===== config.mk =====
export PLATFORM = asap7
export DESIGN_NAME = ham_15_11_dec_pipe
export DESIGN_NICKNAME = d
export VERILOG_FILES = /design/src/rtl/ham_pkg.sv /design/src/rtl/ham_15_11_corr.sv /design/src/rtl/ham_15_11_dec_pipe.sv
export SDC_FILE = /design/constraint.sdc
export NUM_CORES = 1
export LEC_CHECK = 0
export BUFFER_PORTS_ARGS = -buffer_cell BUFx2_ASAP7_75t_R
export CORE_AREA = 1 1 7.7 12.8
export CORNER = WC
export CTS_CLUSTER_SIZE = 14
export DETAILED_ROUTE_END_ITERATION = 10
export DIE_AREA = 0 0 8.7 13.8
export HOLD_SLACK_MARGIN = 6.0
export PLACE_DENSITY = 0.84
export SYNTH_ARGS = -nofsm -noshare
export SYNTH_HDL_FRONTEND = slang
export SYNTH_SLANG_ARGS = --single-unit

===== constraint.sdc =====
# times in ps, capacitances in fF
create_clock -name clk_i -period 430 [get_ports clk_i]
set_input_delay 107.5 -clock clk_i [delete_from_list [all_inputs] [get_ports clk_i]]
set_output_delay 107.5 -clock clk_i [all_outputs]
set_load 2 [all_outputs]

===== src/rtl/ham_pkg.sv =====
// Shared Hamming (15,11) definitions for the encoder and decoder sides.
//   HAM15_W / HAM11_W : codeword and data widths
//   S*_MASK           : codeword bits covered by each syndrome/parity bit
//   ham15_syndrome()  : 4-bit syndrome {S8,S4,S2,S1} of a 15-bit codeword
// Bit k of a codeword is Hamming position k+1.
package ham_pkg;

  localparam int HAM15_W = 15;
  localparam int HAM11_W = 11;

  // Each mask selects the positions whose index has the matching bit set.
  localparam logic [HAM15_W-1:0] S1_MASK = 15'h5555; // bits 0,2,4,...,14
  localparam logic [HAM15_W-1:0] S2_MASK = 15'h6666; // bits 1,2,5,6,9,10,13,14
  localparam logic [HAM15_W-1:0] S4_MASK = 15'h7878; // bits 3..6, 11..14
  localparam logic [HAM15_W-1:0] S8_MASK = 15'h7F80; // bits 7..14

  function automatic logic [3:0] ham15_syndrome(input logic [HAM15_W-1:0] cw);
    return {^(cw & S8_MASK), ^(cw & S4_MASK), ^(cw & S2_MASK), ^(cw & S1_MASK)};
  endfunction

endpackage


===== src/rtl/ham_15_11_corr.sv =====
// Combinational single-bit correction and data extraction for Hamming (15,11).
//   cw_i         : received codeword {D11..D5,P8,D4,D3,D2,P4,D1,P2,P1}
//   syndrome_i   : syndrome of cw_i; non-zero value = faulty position (1..15)
//   correct_en_i : 1 flips the addressed bit, 0 passes the codeword through
//   data_o       : extracted data {D11..D1}
module ham_15_11_corr
  import ham_pkg::*;
(
  input  logic [HAM15_W-1:0] cw_i,
  input  logic [3:0]         syndrome_i,
  input  logic               correct_en_i,
  output logic [HAM11_W-1:0] data_o
);

  logic [HAM15_W-1:0] flip_mask;
  logic [HAM15_W-1:0] fixed_cw;

  // NOTE: every variable written in an always_comb gets a default first, so
  // no path leaves it unassigned and no latch is inferred.
  always_comb begin
    flip_mask = '0;
    if (correct_en_i && (syndrome_i != 4'd0)) begin
      flip_mask = HAM15_W'(1) << (syndrome_i - 4'd1);
    end
    fixed_cw = cw_i ^ flip_mask;
  end

  // Data bits sit at the non-power-of-two positions.
  assign data_o = {fixed_cw[14:8], fixed_cw[6:4], fixed_cw[2]};

endmodule


===== src/rtl/ham_15_11_dec_pipe.sv =====
// Two-stage pipelined Hamming (15,11) SEC decoder with valid/ready flow control
// and a saturating error counter.
//   clk_i, rst_i        : clock, synchronous active-high reset
//   data_i/valid_i      : incoming codeword; ready_o signals acceptance
//   data_o/valid_o      : decoded 11-bit data; ready_i from the consumer
//   err_o, syndrome_o   : non-zero syndrome flag and the syndrome itself
//   clr_cnt_i           : synchronous clear of err_cnt_o (wins over increment)
//   err_cnt_o           : number of delivered words with err_o=1, saturating
// Stage 1 holds the codeword and syndrome, stage 2 the corrected result.
// Double-bit errors are miscorrected but still flagged (no DED).
module ham_15_11_dec_pipe
  import ham_pkg::*;
#(
  parameter bit CORRECT_EN = 1'b1,
  parameter int ERR_CNT_W  = 16
) (
  input  logic                 clk_i,
  input  logic                 rst_i,
  input  logic [HAM15_W-1:0]   data_i,
  input  logic                 valid_i,
  output logic                 ready_o,
  output logic [HAM11_W-1:0]   data_o,
  output logic                 valid_o,
  input  logic                 ready_i,
  output logic                 err_o,
  output logic [3:0]           syndrome_o,
  input  logic                 clr_cnt_i,
  output logic [ERR_CNT_W-1:0] err_cnt_o
);

  // Stage 1
  logic               s1_valid_q, s1_valid_d;
  logic [HAM15_W-1:0] s1_cw_q,    s1_cw_d;
  logic [3:0]         s1_syn_q,   s1_syn_d;
  // Stage 2 (output)
  logic               s2_valid_q, s2_valid_d;
  logic [HAM11_W-1:0] s2_data_q,  s2_data_d;
  logic               s2_err_q,   s2_err_d;
  logic [3:0]         s2_syn_q,   s2_syn_d;
  // Error counter
  logic [ERR_CNT_W-1:0] cnt_q, cnt_d;

  logic               adv1, adv2;
  logic               out_xfer;
  logic [HAM11_W-1:0] corr_data;

  // A stage may load when its downstream frees up or when it is empty.
  assign adv2     = ready_i | ~s2_valid_q;
  assign adv1     = adv2 | ~s1_valid_q;
  assign ready_o  = adv1;
  assign out_xfer = s2_valid_q & ready_i;

  ham_15_11_corr u_corr (
    .cw_i         (s1_cw_q),
    .syndrome_i   (s1_syn_q),
    .correct_en_i (CORRECT_EN),
    .data_o       (corr_data)
  );

  always_comb begin
    s1_valid_d = s1_valid_q;
    s1_cw_d    = s1_cw_q;
    s1_syn_d   = s1_syn_q;
    if (adv1) begin
      s1_valid_d = valid_i;
      s1_cw_d    = data_i;
      s1_syn_d   = ham15_syndrome(data_i);
    end
  end

  always_comb begin
    s2_valid_d = s2_valid_q;
    s2_data_d  = s2_data_q;
    s2_err_d   = s2_err_q;
    s2_syn_d   = s2_syn_q;
    if (adv2) begin
      s2_valid_d = s1_valid_q;
      s2_data_d  = corr_data;
      s2_err_d   = |s1_syn_q;
      s2_syn_d   = s1_syn_q;
    end
  end

  always_comb begin
    cnt_d = cnt_q;
    if (clr_cnt_i) begin
      cnt_d = '0;
    end else if (out_xfer && s2_err_q && (cnt_q != {ERR_CNT_W{1'b1}})) begin
      cnt_d = cnt_q + ERR_CNT_W'(1);
    end
  end

  // NOTE: sequential state uses non-blocking assignments so every flop samples
  // the pre-edge value of the others. The datapath registers are reset as well
  // because data_o, err_o and syndrome_o are required to read zero after reset.
  always_ff @(posedge clk_i) begin
    if (rst_i) begin
      s1_valid_q <= 1'b0;
      s1_cw_q    <= '0;
      s1_syn_q   <= '0;
      s2_valid_q <= 1'b0;
      s2_data_q  <= '0;
      s2_err_q   <= 1'b0;
      s2_syn_q   <= '0;
      cnt_q      <= '0;
    end else begin
      s1_valid_q <= s1_valid_d;
      s1_cw_q    <= s1_cw_d;
      s1_syn_q   <= s1_syn_d;
      s2_valid_q <= s2_valid_d;
      s2_data_q  <= s2_data_d;
      s2_err_q   <= s2_err_d;
      s2_syn_q   <= s2_syn_d;
      cnt_q      <= cnt_d;
    end
  end

  assign valid_o    = s2_valid_q;
  assign data_o     = s2_data_q;
  assign err_o      = s2_err_q;
  assign syndrome_o = s2_syn_q;
  assign err_cnt_o  = cnt_q;

endmodule

After elaboration in Yosys (flattened, before gate mapping)
Index checks and enable logic that the tools add are counted.
{"block": "word_totals", "reg_bits": 53, "input_bits": 20, "wordCells": 28}
{"block": "op_classes", "add_sub_neg": 2, "n_eq_ne": 1, "shift": 1, "mux": 1, "bitwise_logic": 6, "reduce_logical": 9}
{"cell": "15-bit XOR reduction", "count": 4}
{"cell": "16-bit by 1-bit adder with 16-bit output (second input constant)", "count": 1}
{"cell": "16-bit inequality test (second input constant)", "count": 1}
{"cell": "15-bit two-way mux", "count": 1}
{"cell": "1-bit by 4-bit << shifter with 15-bit output (first input constant)", "count": 1}
{"cell": "15-bit XOR", "count": 1}
{"cell": "4-bit nonzero test", "count": 1}
{"cell": "4-bit OR reduction", "count": 1}
{"cell": "4-bit by 1-bit subtractor with 4-bit output (second input constant)", "count": 1}
{"cell": "1-bit logical AND", "count": 2}
{"cell": "1-bit inverter", "count": 2}
{"cell": "1-bit OR", "count": 2}
{"cell": "2-bit OR reduction", "count": 1}
{"cell": "1-bit bitwise AND", "count": 1}

Depth between registers and ports, before layout
Gate-level depths: netlist of the first run.
{"block": "depth", "depth_word": 4, "mapped_depth": 6}

Modules after synthesis
A second synthesis of the first run with hierarchy kept.
{"block": "unflattened", "cells_unflattened": 340, "hier_area_um2": 42.224}
{"module": "ham_15_11_dec_pipe", "n_inst": 1, "cells_per_inst": 311, "area_per_inst_um2": 38.724, "seq_area_each_um2": 15.455}
{"module": "ham_15_11_corr", "n_inst": 1, "cells_per_inst": 29, "area_per_inst_um2": 3.499, "seq_area_each_um2": 0.000}

Least setup slack after synthesis of the first run
No wires, ideal clock.
{"block": "synth_timing", "path_type": "register -> register", "from": "register cnt_q[5] (netlist: err_cnt_o[5])", "to": "register cnt_q[15] (netlist: err_cnt_o[15])", "setup_time_ps": 28.6, "arrival_time_ps": 412.2, "required_ps": 401.4, "slack_ps": -10.8, "path_stages_with_launch": 6, "period_less_slack_ps": 440.8, "cell_sequence": "DFFHQNx1 OR4x1 OR5x1 OR5x2 OA21x2 NOR2x2"}
{"block": "synth_between", "elab_chain_len": 2}
{"item": "start: declaration", "line_no": "ham_15_11_dec_pipe.sv:41", "text": "logic [ERR_CNT_W-1:0] cnt_q, cnt_d;"}
{"item": "start signal: assignment", "line_no": "ham_15_11_dec_pipe.sv:114", "text": "cnt_q <= cnt_d;"}
{"item": "branches (longest 2 deep; another with 16-bit by 1-bit adder with 16-bit output)"}
Parallel ways; which one is timed is not known.
A chain may end at the register's enable or synchronous reset.

Final worst setup path of the first run
{"block": "layout_timing", "from": "register cnt_q[2] (netlist: err_cnt_o[2])", "to": "register cnt_q[15] (netlist: err_cnt_o[15])"}
Same word-level chain as after synthesis.

==> results of run 1 <==
kinds of logic (layout without fill, tap and decap cells):
kind of cell | count (synthesis) | in the layout
XOR/XNOR | 39 | 39
buffers and inverters | 67 | 122
flip-flops | 49 | 49
AND/OR/NAND/NOR | 94 | 94
AO/OA/AOI/OAI | 45 | 45
power groups by stage:
stage	Combinational, mW	Clock (mW)	Sequential (mW)
detailed placement	0.0533	0	0.129
CTS	0.0534	0.0547	0.124
finish	0.0536	0.0548	0.124
floorplan	0.0464	0	0.127
global placement	0.0526	0	0.129
global route	0.0560	0.0575	0.125
timing repair:
item	CTS	global route
hold endpoints to repair	0	0
endpoints found under the setup margin	0	1
setup buffers	0	3
sequential cells by signal, summed over array words and instances, names as in the netlist:
signal,count
err_o,1
err_cnt_o,16
valid_o,1
s1_syn_q,4
data_o,11
s1_cw_q,11
syndrome_o,4
s1_valid_q,1
metrics by stage:
step / area, um^2 / utilization / setup WS, ps / hold WS [ps]
6_report: 45.1 / 0.584 / 10.2 / 57.7
5_1_grt: 45.1 / 0.584 / 3.05 / 55.1
4_1_cts: 44.8 / 0.582 / 9.79 / 57.4
3_5_place_dp: 44.1 / 0.572 / 9.80 / 92.4
3_3_place_gp: 44.1 / 0.572 / 13.3 / 89.2
2_1_floorplan: 38.3 / - / -7.16 / 80.9
worst register-to-register path, delay by kind of cell, from the launching register on:
| kind | cells | stage delay, ps |
|---|---|---|
| AO/OA/AOI/OAI | 1 | 49 |
| flip-flops | 1 | 87 |
| AND/OR/NAND/NOR | 4 | 269 |
cells in the mapped netlist, drive strengths merged:
library cell  count  area (um^2)
AND2              7        0.671
AND3             15         1.31
AND4              1        0.102
AND5              1        0.117
AO21              6        0.525
AOI21             7        0.816
AOI211            2        0.350
BUF              26         1.91
DFFHQN           49         14.3
INV              41         1.79
NAND2            18         1.57
NOR2             18         1.63
NOR3              3        0.481
OA21             13         1.33
OA211            15         1.75
OAI21             2        0.233
OR2               5        0.496
OR3              13         1.14
OR4              11         1.17
OR5               2        0.248
XNOR2            32         5.15
XOR2              7         1.12
layout make-up:
class | count | area [um^2]
Fill cell | 410 | 32.0
Multi-Input combinational cell | 178 | 20.3
Sequential cell | 49 | 14.3
Timing Repair Buffer | 75 | 5.50
Tap cell | 86 | 2.51
Inverter | 41 | 1.79
Clock buffer | 6 | 0.714
per-layer routing:
| metal | global-route usage | vias up |
|---|---|---|
| M6 | 0 | 0 |
| M1 | - | 1048 |
| M4 | 0.0248 | 29 |
| M5 | 0.0280 | 0 |
| M3 | 0.166 | 107 |
| M7 | 0 | - |
| M2 | 0.107 | 1364 |
cells in the final DEF (no fill, tap or decap), drive strengths merged, types with 7 or more instances in the layout:
master | synthesis | routed
XNOR2 | 32 | 32
XOR2 | 7 | 7
BUF | 26 | 81
AND3 | 15 | 15
AND2 | 7 | 7
OR4 | 11 | 11
NAND2 | 18 | 18
AOI21 | 7 | 7
OA21 | 13 | 13
OA211 | 15 | 15
NOR2 | 18 | 18
DFFHQN | 49 | 49
INV | 41 | 41
OR3 | 13 | 13
worst max-delay path by stage:
| stage | to | startpoint | depth (start not counted) |
|---|---|---|---|
| after floorplan | err_cnt_o[15] | err_cnt_o[4] | 5 |
| after global placement | err_cnt_o[15] | ready_i | 6 |
| after detailed placement | err_cnt_o[15] | ready_i | 6 |
| after CTS | ready_o | valid_o | 4 |
| after global routing | err_cnt_o[15] | err_cnt_o[3] | 5 |
| final | err_cnt_o[15] | err_cnt_o[2] | 5 |
==> reports/qor.yml, run 1 <==
timing:
  slew_viol_final: 0
  fin_skew_ps: 5.69
  fmax_mhz: 2380
  hold_viol_final: 0
  fin_crit_sh: 0.976
  fin_crit_ps: 420
  finalSetupTns_ps: 0
  maxSlewHeadroom: 0.527
  rsz0062_at_grt: "no"
  tightest_slew_ps: 151
  setup_viol: 0
job:
  cap_violations: 0
critical_path:
  regToRegEndpoint: "err_cnt_o[15]"
  reg2regPathDepth: 5
  slowest_stage: "OR5x2"
  cp.buffers_inverters: 0
  reg2reg_from: "err_cnt_o[2]"
  crit_path_end_kind: "flip-flop"
  cp_max_fo: 3
  critPathLaunchType: "flip-flop"
  path_cells: "OR4x1, OR5x1, OR5x2, OA21x2, NOR2x2"
  crit_required_ps: 498
  worst-setup-path-type: "flip-flop to flip-flop"
  worst_path_largest_cell_delay_ps: 96
  reg2reg_slack_ps: 10
  cp_top_family: "simple AND/OR/NAND/NOR gates"
  worstPathArrival_ps: 487
hold_path:
  min_path_type: "primary input to flip-flop"
  hold_depth: 2
  worstHoldEndpoint: "s1_valid_q"
  min_from: "valid_i"
logic_synthesis:
  seq_area_frac_synth: 0.374
  synth_xor_area_frac: 0.164
  synthAdderAreaFrac: 0
  synth_comb_area_leader: "simple AND/OR/NAND/NOR gates"
  synth_cell_types: 29
  syn_inst: 294
  avgSynthCellArea_um2: 0.130
  synth-seq-cells: 49
  ys_warn_count: 1
  syn_nets: 314
  synth_compound_area_frac: 0.131
  netlist_area_um2: 38.2
  synthSimpleGateAreaFrac: 0.234
finish:
  antenna_cells: 0
  stdcell_count: 435
  area_delta_synth_final_pct: 18.0
  drive_gt1_frac: 0.473
  nets: 370
route:
  drt_pass1_iterations: 4
  drc: 0
  dr_wl_m3_um: 388
  drt_iter0_markers: 32
  top_layer_used: "M5"
  ant_nets: 0
  wl_m4_um: 45
  drt-wirelength-per-cell_um: 1.52
  drt-m2-wl_um: 201
  vias: 2548
  vias_per_cell: 5.86
  wl_um: 662
placement:
  port_buffers: 53
  place_inst: 426
  gp_congestion: 0.568
  dp_hpwl_um: 553
floorplanning:
  ios: 54
  dieArea_um2: 120
  die_w_um: 8.70
  chipHeight_um: 13.8
  initial_core_util: 0.495
  rows: 43
  coreArea_um2: 77.1
clock_tree:
  cts_tree: "done"
  cts_sinks: 49
  cts_made_buffers: 5
  path_clk_slew_ps: 39
  clock-root-buffer: "BUFx4"
  h-tree-depth: 2
  cts_resized: 0
  max-clock-path-buffers: 2
  hold_buffers: 0
  clk_latency_ps: 82
global_route:
  grt_max_degree: 28
  grt_pass1_wl_mm: 1.05
  grt_pass1_vias: 2450
  overflow: 0
  grtUsageTotal: 0.0680
power_and_ir_drop:
  p_leak_nw: 554
  ir_drop_mv: 1.66
  power_density_mw_per_mm2: 5170
  seqPwrFrac: 0.534
  switching_share: 0.265
  p_int_mw: 0.171
  p_total_mw: 0.233
  clkPwrFrac: 0.235
  p_comb_frac: 0.230
  switching_power_mw: 0.0617
run_status:
  status: "completed"
No activity file was read; power rests on OpenSTA's default activity.
==> inputs of run 2 (changes only) <==
--- a/config.mk
+++ b/config.mk
@@ -6,13 +6,13 @@
 export NUM_CORES = 1
 export LEC_CHECK = 0
 export BUFFER_PORTS_ARGS = -buffer_cell BUFx2_ASAP7_75t_R
-export CORE_AREA = 1 1 7.7 12.8
+export CORE_AREA = 1 1 8.5 14.3
 export CORNER = WC
 export CTS_CLUSTER_SIZE = 14
 export DETAILED_ROUTE_END_ITERATION = 10
-export DIE_AREA = 0 0 8.7 13.8
+export DIE_AREA = 0 0 9.5 15.3
 export HOLD_SLACK_MARGIN = 6.0
-export PLACE_DENSITY = 0.84
+export PLACE_DENSITY = 0.71
 export SYNTH_ARGS = -nofsm -noshare
 export SYNTH_HDL_FRONTEND = slang
 export SYNTH_SLANG_ARGS = --single-unit
==> reports/qor.yml, run 2 (synthesis gave the netlist of run 1 again) <==
finish:
  antenna_cells: 0  # unchanged
  layout_common_cells: "BUFx2 (73), DFFHQNx1 (49), INVx1 (41)"
  mostFrequentLayoutCell: "BUFx2"
  drive_gt1_frac: 0.476  # +0.00300
  area_delta_synth_final_pct: 19.0
  nets: 370  # unchanged
  largest_reg_flops: 16  # unchanged
  stdcell_count: 447  # +2.8%
  final_util: 0.471  # -0.114
  fillers: 534  # +30%
floorplanning:
  ios: 54  # unchanged
  dieArea_um2: 145  # +21%
  die_w_um: 9.50  # +9.2%
  rows: 48  # +12%
  coreArea_um2: 96.6  # +25%
  chipHeight_um: 15.3  # +11%
  initial_core_util: 0.396  # -0.0998
clock_tree:
  cts_sinks: 49  # unchanged
  h-tree-depth: 2  # unchanged
  max-clock-path-buffers: 2  # unchanged
  path_clk_slew_ps: 44  # +5 ps
  clock-root-buffer: "BUFx4"
  cts_tree: "done"
  cts_made_buffers: 5  # unchanged
  clk_latency_ps: 85  # +3 ps
hold_path:
  min_from: "rst_i"
  worstHoldEndpoint: "err_o"
  hold_depth: 2  # unchanged
  min_path_type: "primary input to flip-flop"
global_route:
  grt_pass1_vias: 2488  # +1.6%
  grtUsageTotal: 0.0585  # -0.00953
  top_usage_layer: "M3"
  grt_use_m2: 0.0926  # -0.0143
  overflow: 0  # unchanged
  grtUsagem3: 0.143  # -0.0227
  grt_pass1_wl_mm: 1.08  # +3.3%
  grt_max_degree: 28  # unchanged
  grt_util_m4: 0.0206  # -0.00421
power_and_ir_drop:
  ir_drop_mv: 1.53  # -7.4%
  power_density_mw_per_mm2: 5110  # -1.0%
  p_total_mw: 0.232  # -0.20%
  p_leak_nw: 556  # +0.37%
placement:
  dp_hpwl_um: 554  # +0.14%
  port_buffers: 53  # unchanged
  gp_congestion: 0.537  # -5.3%
  place_inst: 437  # +2.6%
route:
  drt_iter0_markers: 42  # +31%
  ant_nets: 0  # unchanged
  wl_um: 663  # +0.15%
  drc: 0  # unchanged
  drt-wirelength-per-cell_um: 1.48  # -2.5%
  vias: 2505  # -1.7%
  drt_pass1_iterations: 2  # -2
  vias_per_cell: 5.60  # -4.3%
timing:
  fin_skew_ps: 6.58  # +0.888 ps
  fin_crit_ps: 419  # -0.733 ps
  maxSlewHeadroom: 0.538  # +0.0111
  fmax_mhz: 2390  # +0.18%
  setup_viol: 0  # unchanged
  hold_viol_final: 0  # unchanged
  rsz0062_at_grt: "no"
  tightest_slew_ps: 148  # -3.54 ps
  hold_ws_ps: 53.6  # -4.17 ps
  fin_crit_sh: 0.975  # -0.00171
  slew_viol_final: 0  # unchanged
critical_path:
  cp_top_family: "simple AND/OR/NAND/NOR gates"
  worst_path_largest_cell_delay_ps: 98  # about the same
  reg2regPathDepth: 5  # unchanged
  critPathLaunchType: "flip-flop"
  regToRegEndpoint: "err_cnt_o[15]"
  path_cells: "OR4x1, OR5x1, OR5x2, OA21x2, NOR2x2"
  crit_required_ps: 501  # +3 ps
  crit_path_end_kind: "flip-flop"
  cp_max_fo: 4  # +1
  reg2reg_slack_ps: 11  # about the same
  slowest_stage: "OR5x2"
  reg2reg_from: "err_cnt_o[3]"
  worst-setup-path-type: "flip-flop to flip-flop"
  worstPathArrival_ps: 490  # +3 ps
  cp.buffers_inverters: 0  # unchanged
job:
  cap_violations: 0  # unchanged
run_status:
  status: "completed"
[run 2: cell count changes in the layout (fill, tap and decap cells not counted), sizes merged]
cell / previous run / this run
INV: 41 / 43
[run 2: how the worst max path moves through the flow]
stage	startpoint	to	slack, ps	cells past startpoint
6_report	err_cnt_o[3]	err_cnt_o[15]	11	5
5_1_grt	valid_o	ready_o	1	4
4_1_cts	err_cnt_o[3]	err_cnt_o[15]	6	5
3_5_place_dp	err_cnt_o[3]	err_cnt_o[15]	6	5
3_3_place_gp	err_cnt_o[3]	err_cnt_o[15]	12	5
2_1_floorplan	err_cnt_o[4]	err_cnt_o[15]	-7	5
[run 2: where the power goes]
group | internal (mW) | switching (mW) | leakage [nW]
clock network | 0.0203 | 0.0344 | 12.0
registers | 0.116 | 0.00819 | 133
logic | 0.0303 | 0.0227 | 411
[run 2: metrics by stage]
step	cell area, um^2	setup TNS, ps	worst slack, ps
after global routing	45.4	0	1.27
after detailed placement	44.5	0	6.23
after global placement	44.5	0	12.0
after floorplan	38.3	-7.16	-7.16
after CTS	45.3	0	5.96
final	45.4	0	10.9
[run 2: layout make-up]
cell class / count / area [um^2] / share of cell area
Clock buffer: 6 / 0.583 / 0.0128
Sequential cell: 49 / 14.3 / 0.314
Multi-Input combinational cell: 178 / 20.3 / 0.446
Tap cell: 96 / 2.80 / 0.0616
Timing Repair Buffer: 75 / 5.54 / 0.122
Clock inverter: 2 / 0.175 / 0.00385
Inverter: 41 / 1.79 / 0.0395
[run 2: what timing repair did]
action,in CTS,in global routing
endpoints found under the setup margin,0,2
hold endpoints to repair,0,0
setup buffers,0,2
resized for setup,0,0
hold buffers,0,0
[run 2: per-layer routing]
metal  vias up  wire [um]
M1        1051          -
M2        1323        202
M4          31         44
M3         100        385
M6           0          0
M7           -          0
M5           0         30
==> inputs of run 3 (changes only) <==
--- a/config.mk
+++ b/config.mk
@@ -6,11 +6,11 @@
 export NUM_CORES = 1
 export LEC_CHECK = 0
 export BUFFER_PORTS_ARGS = -buffer_cell BUFx2_ASAP7_75t_R
-export CORE_AREA = 1 1 8.5 14.3
+export CORE_AREA = 1.2 1.2 8.7 14.5
 export CORNER = WC
 export CTS_CLUSTER_SIZE = 14
 export DETAILED_ROUTE_END_ITERATION = 10
-export DIE_AREA = 0 0 9.5 15.3
+export DIE_AREA = 0 0 9.9 15.7
 export HOLD_SLACK_MARGIN = 6.0
 export PLACE_DENSITY = 0.71
 export SYNTH_ARGS = -nofsm -noshare
==> reports/qor.yml, run 3 (synthesis gave the netlist of run 1 again) <==
run_status:
  status: "completed"
clock_tree:
  post-cts-setup-buffer-count: 0  # unchanged
  h-tree-depth: 2  # unchanged
  cts_sinks: 49  # unchanged
  hold_buffers: 0  # unchanged
  cts_made_buffers: 5  # unchanged
  clk_latency_ps: 85  # about the same
  path_clk_slew_ps: 44  # about the same
  cts_resized: 0  # unchanged
  max-clock-path-buffers: 2  # unchanged
  cts_tree: "done"
  clock-root-buffer: "BUFx4"
finish:
  fillers: 512  # -4.1%
  largest_reg_flops: 16  # unchanged
  area_delta_synth_final_pct: 19.4
  antenna_cells: 0  # unchanged
  mostFrequentLayoutCell: "BUFx2"
  layout_common_cells: "BUFx2 (72), DFFHQNx1 (49), INVx1 (41)"
  stdcell_count: 447  # unchanged
  drive_gt1_frac: 0.476  # unchanged
  nets: 370  # unchanged
timing:
  fin_crit_ps: 417  # -2.07 ps
  finalSetupTns_ps: 0  # unchanged
  fmax_mhz: 2400  # +0.50%
  hold_viol_final: 0  # unchanged
  fin_crit_sh: 0.970  # -0.00481
  hold_ws_ps: 55.8  # +2.28 ps
  finalWorstSetupSlack_ps: 13.0  # +2.07 ps
  slew_viol_final: 0  # unchanged
  tightest_slew_ps: 145  # -3.06 ps
  rsz0062_at_grt: "no"
  maxSlewHeadroom: 0.548  # +0.00957
  setup_viol: 0  # unchanged
  fin_skew_ps: 6.54  # -0.0423 ps
floorplanning:
  chipHeight_um: 15.7  # +2.6%
  die_w_um: 9.90  # +4.2%
  dieArea_um2: 155  # +6.9%
  ios: 54  # unchanged
  coreArea_um2: 96.6  # unchanged
  rows: 48  # unchanged
  initial_core_util: 0.396  # unchanged
power_and_ir_drop:
  p_leak_nw: 558  # +0.45%
  power_density_mw_per_mm2: 5280  # +3.3%
  ir_drop_mv: 1.47  # -4.0%
critical_path:
  critPathLaunchType: "flip-flop"
  path_cells: "OR4x1, OR5x1, OR5x2, OA21x2, NOR2x2"
  crit_path_end_kind: "flip-flop"
  worstPathArrival_ps: 487  # -3 ps
  reg2regPathDepth: 5  # unchanged
  worst-setup-path-type: "flip-flop to flip-flop"
  crit_required_ps: 500  # about the same
  cp_max_fo: 4  # unchanged
  worst_path_largest_cell_delay_ps: 97  # about the same
  slowest_stage: "OR5x2"
placement:
  gp_congestion: 0.538  # +0.13%
  dp_hpwl_um: 573  # +3.4%
  pre_cts_ws_ps: 5.17  # -1.06 ps
  place_inst: 437  # unchanged
  port_buffers: 53  # unchanged
global_route:
  grt_max_degree: 28  # unchanged
  grt_pass1_wl_mm: 1.11  # +2.8%
  grtUsageTotal: 0.0562  # -0.00232
  overflow: 0  # unchanged
  grt_pass1_vias: 2510  # +0.88%
route:
  drt_pass1_iterations: 2  # unchanged
  wl_um: 690  # +4.1%
  ant_nets: 0  # unchanged
  drt_iter0_markers: 50  # +19%
  vias: 2493  # -0.48%
  drt-wirelength-per-cell_um: 1.54  # +4.1%
  vias_per_cell: 5.58  # -0.48%
  drc: 0  # unchanged
hold_path:
  min_path_type: "primary input to flip-flop"
  hold_depth: 2  # unchanged
job:
  cap_violations: 0  # unchanged
[run 3: cell count changes in the layout (fill, tap and decap cells not counted), sizes merged]
| cell | previous run | this run |
|---|---|---|
| INV | 43 | 42 |
| BUF | 81 | 82 |
[run 3: critical path, delay by kind of cell (launching register included)]
| kind | cells | cell delay [ps] |
|---|---|---|
| and+or+nand+nor | 4 | 264 |
| DFF | 1 | 89 |
| AOI/OAI and AO/OA | 1 | 48 |
[run 3: cell type report]
type | instances | area, um^2 | area share
Clock inverter | 1 | 0.102 | 0.00224
Sequential cell | 49 | 14.3 | 0.313
Timing Repair Buffer | 75 | 5.51 | 0.121
Tap cell | 96 | 2.80 | 0.0614
Inverter | 41 | 1.79 | 0.0393
Multi-Input combinational cell | 178 | 20.3 | 0.445
Clock buffer | 7 | 0.831 | 0.0182
[run 3: through the flow]
stage	cell area (um^2)	total power, mW	util
after floorplan	38.3	0.173	-
after global placement	44.5	0.182	0.461
after detailed placement	44.5	0.182	0.461
after CTS	45.4	0.242	0.471
after global routing	45.6	0.248	0.472
final	45.6	0.241	0.472
[run 3: final timing paths]
path                 from       endpoint  slack, ps
max          err_cnt_o[3]  err_cnt_o[15]         13
min                 rst_i        valid_o         56
max reg2reg  err_cnt_o[3]  err_cnt_o[15]         13
min reg2reg    s1_valid_q        valid_o         88
[run 3: power by group]
group	internal [mW]	leakage [nW]	switching [mW]
registers	0.116	133	0.00824
clock network	0.0286	16.1	0.0344
logic	0.0303	410	0.0229
total	0.175	558	0.0655
[run 3: routing by layer]
| layer | GRT usage | routed length [um] |
|---|---|---|
| M7 | 0 | 0 |
| M6 | 0 | 0 |
| M5 | 0.0243 | 35 |
| M4 | 0.0169 | 38 |
| M3 | 0.134 | 393 |
| M2 | 0.0943 | 223 |
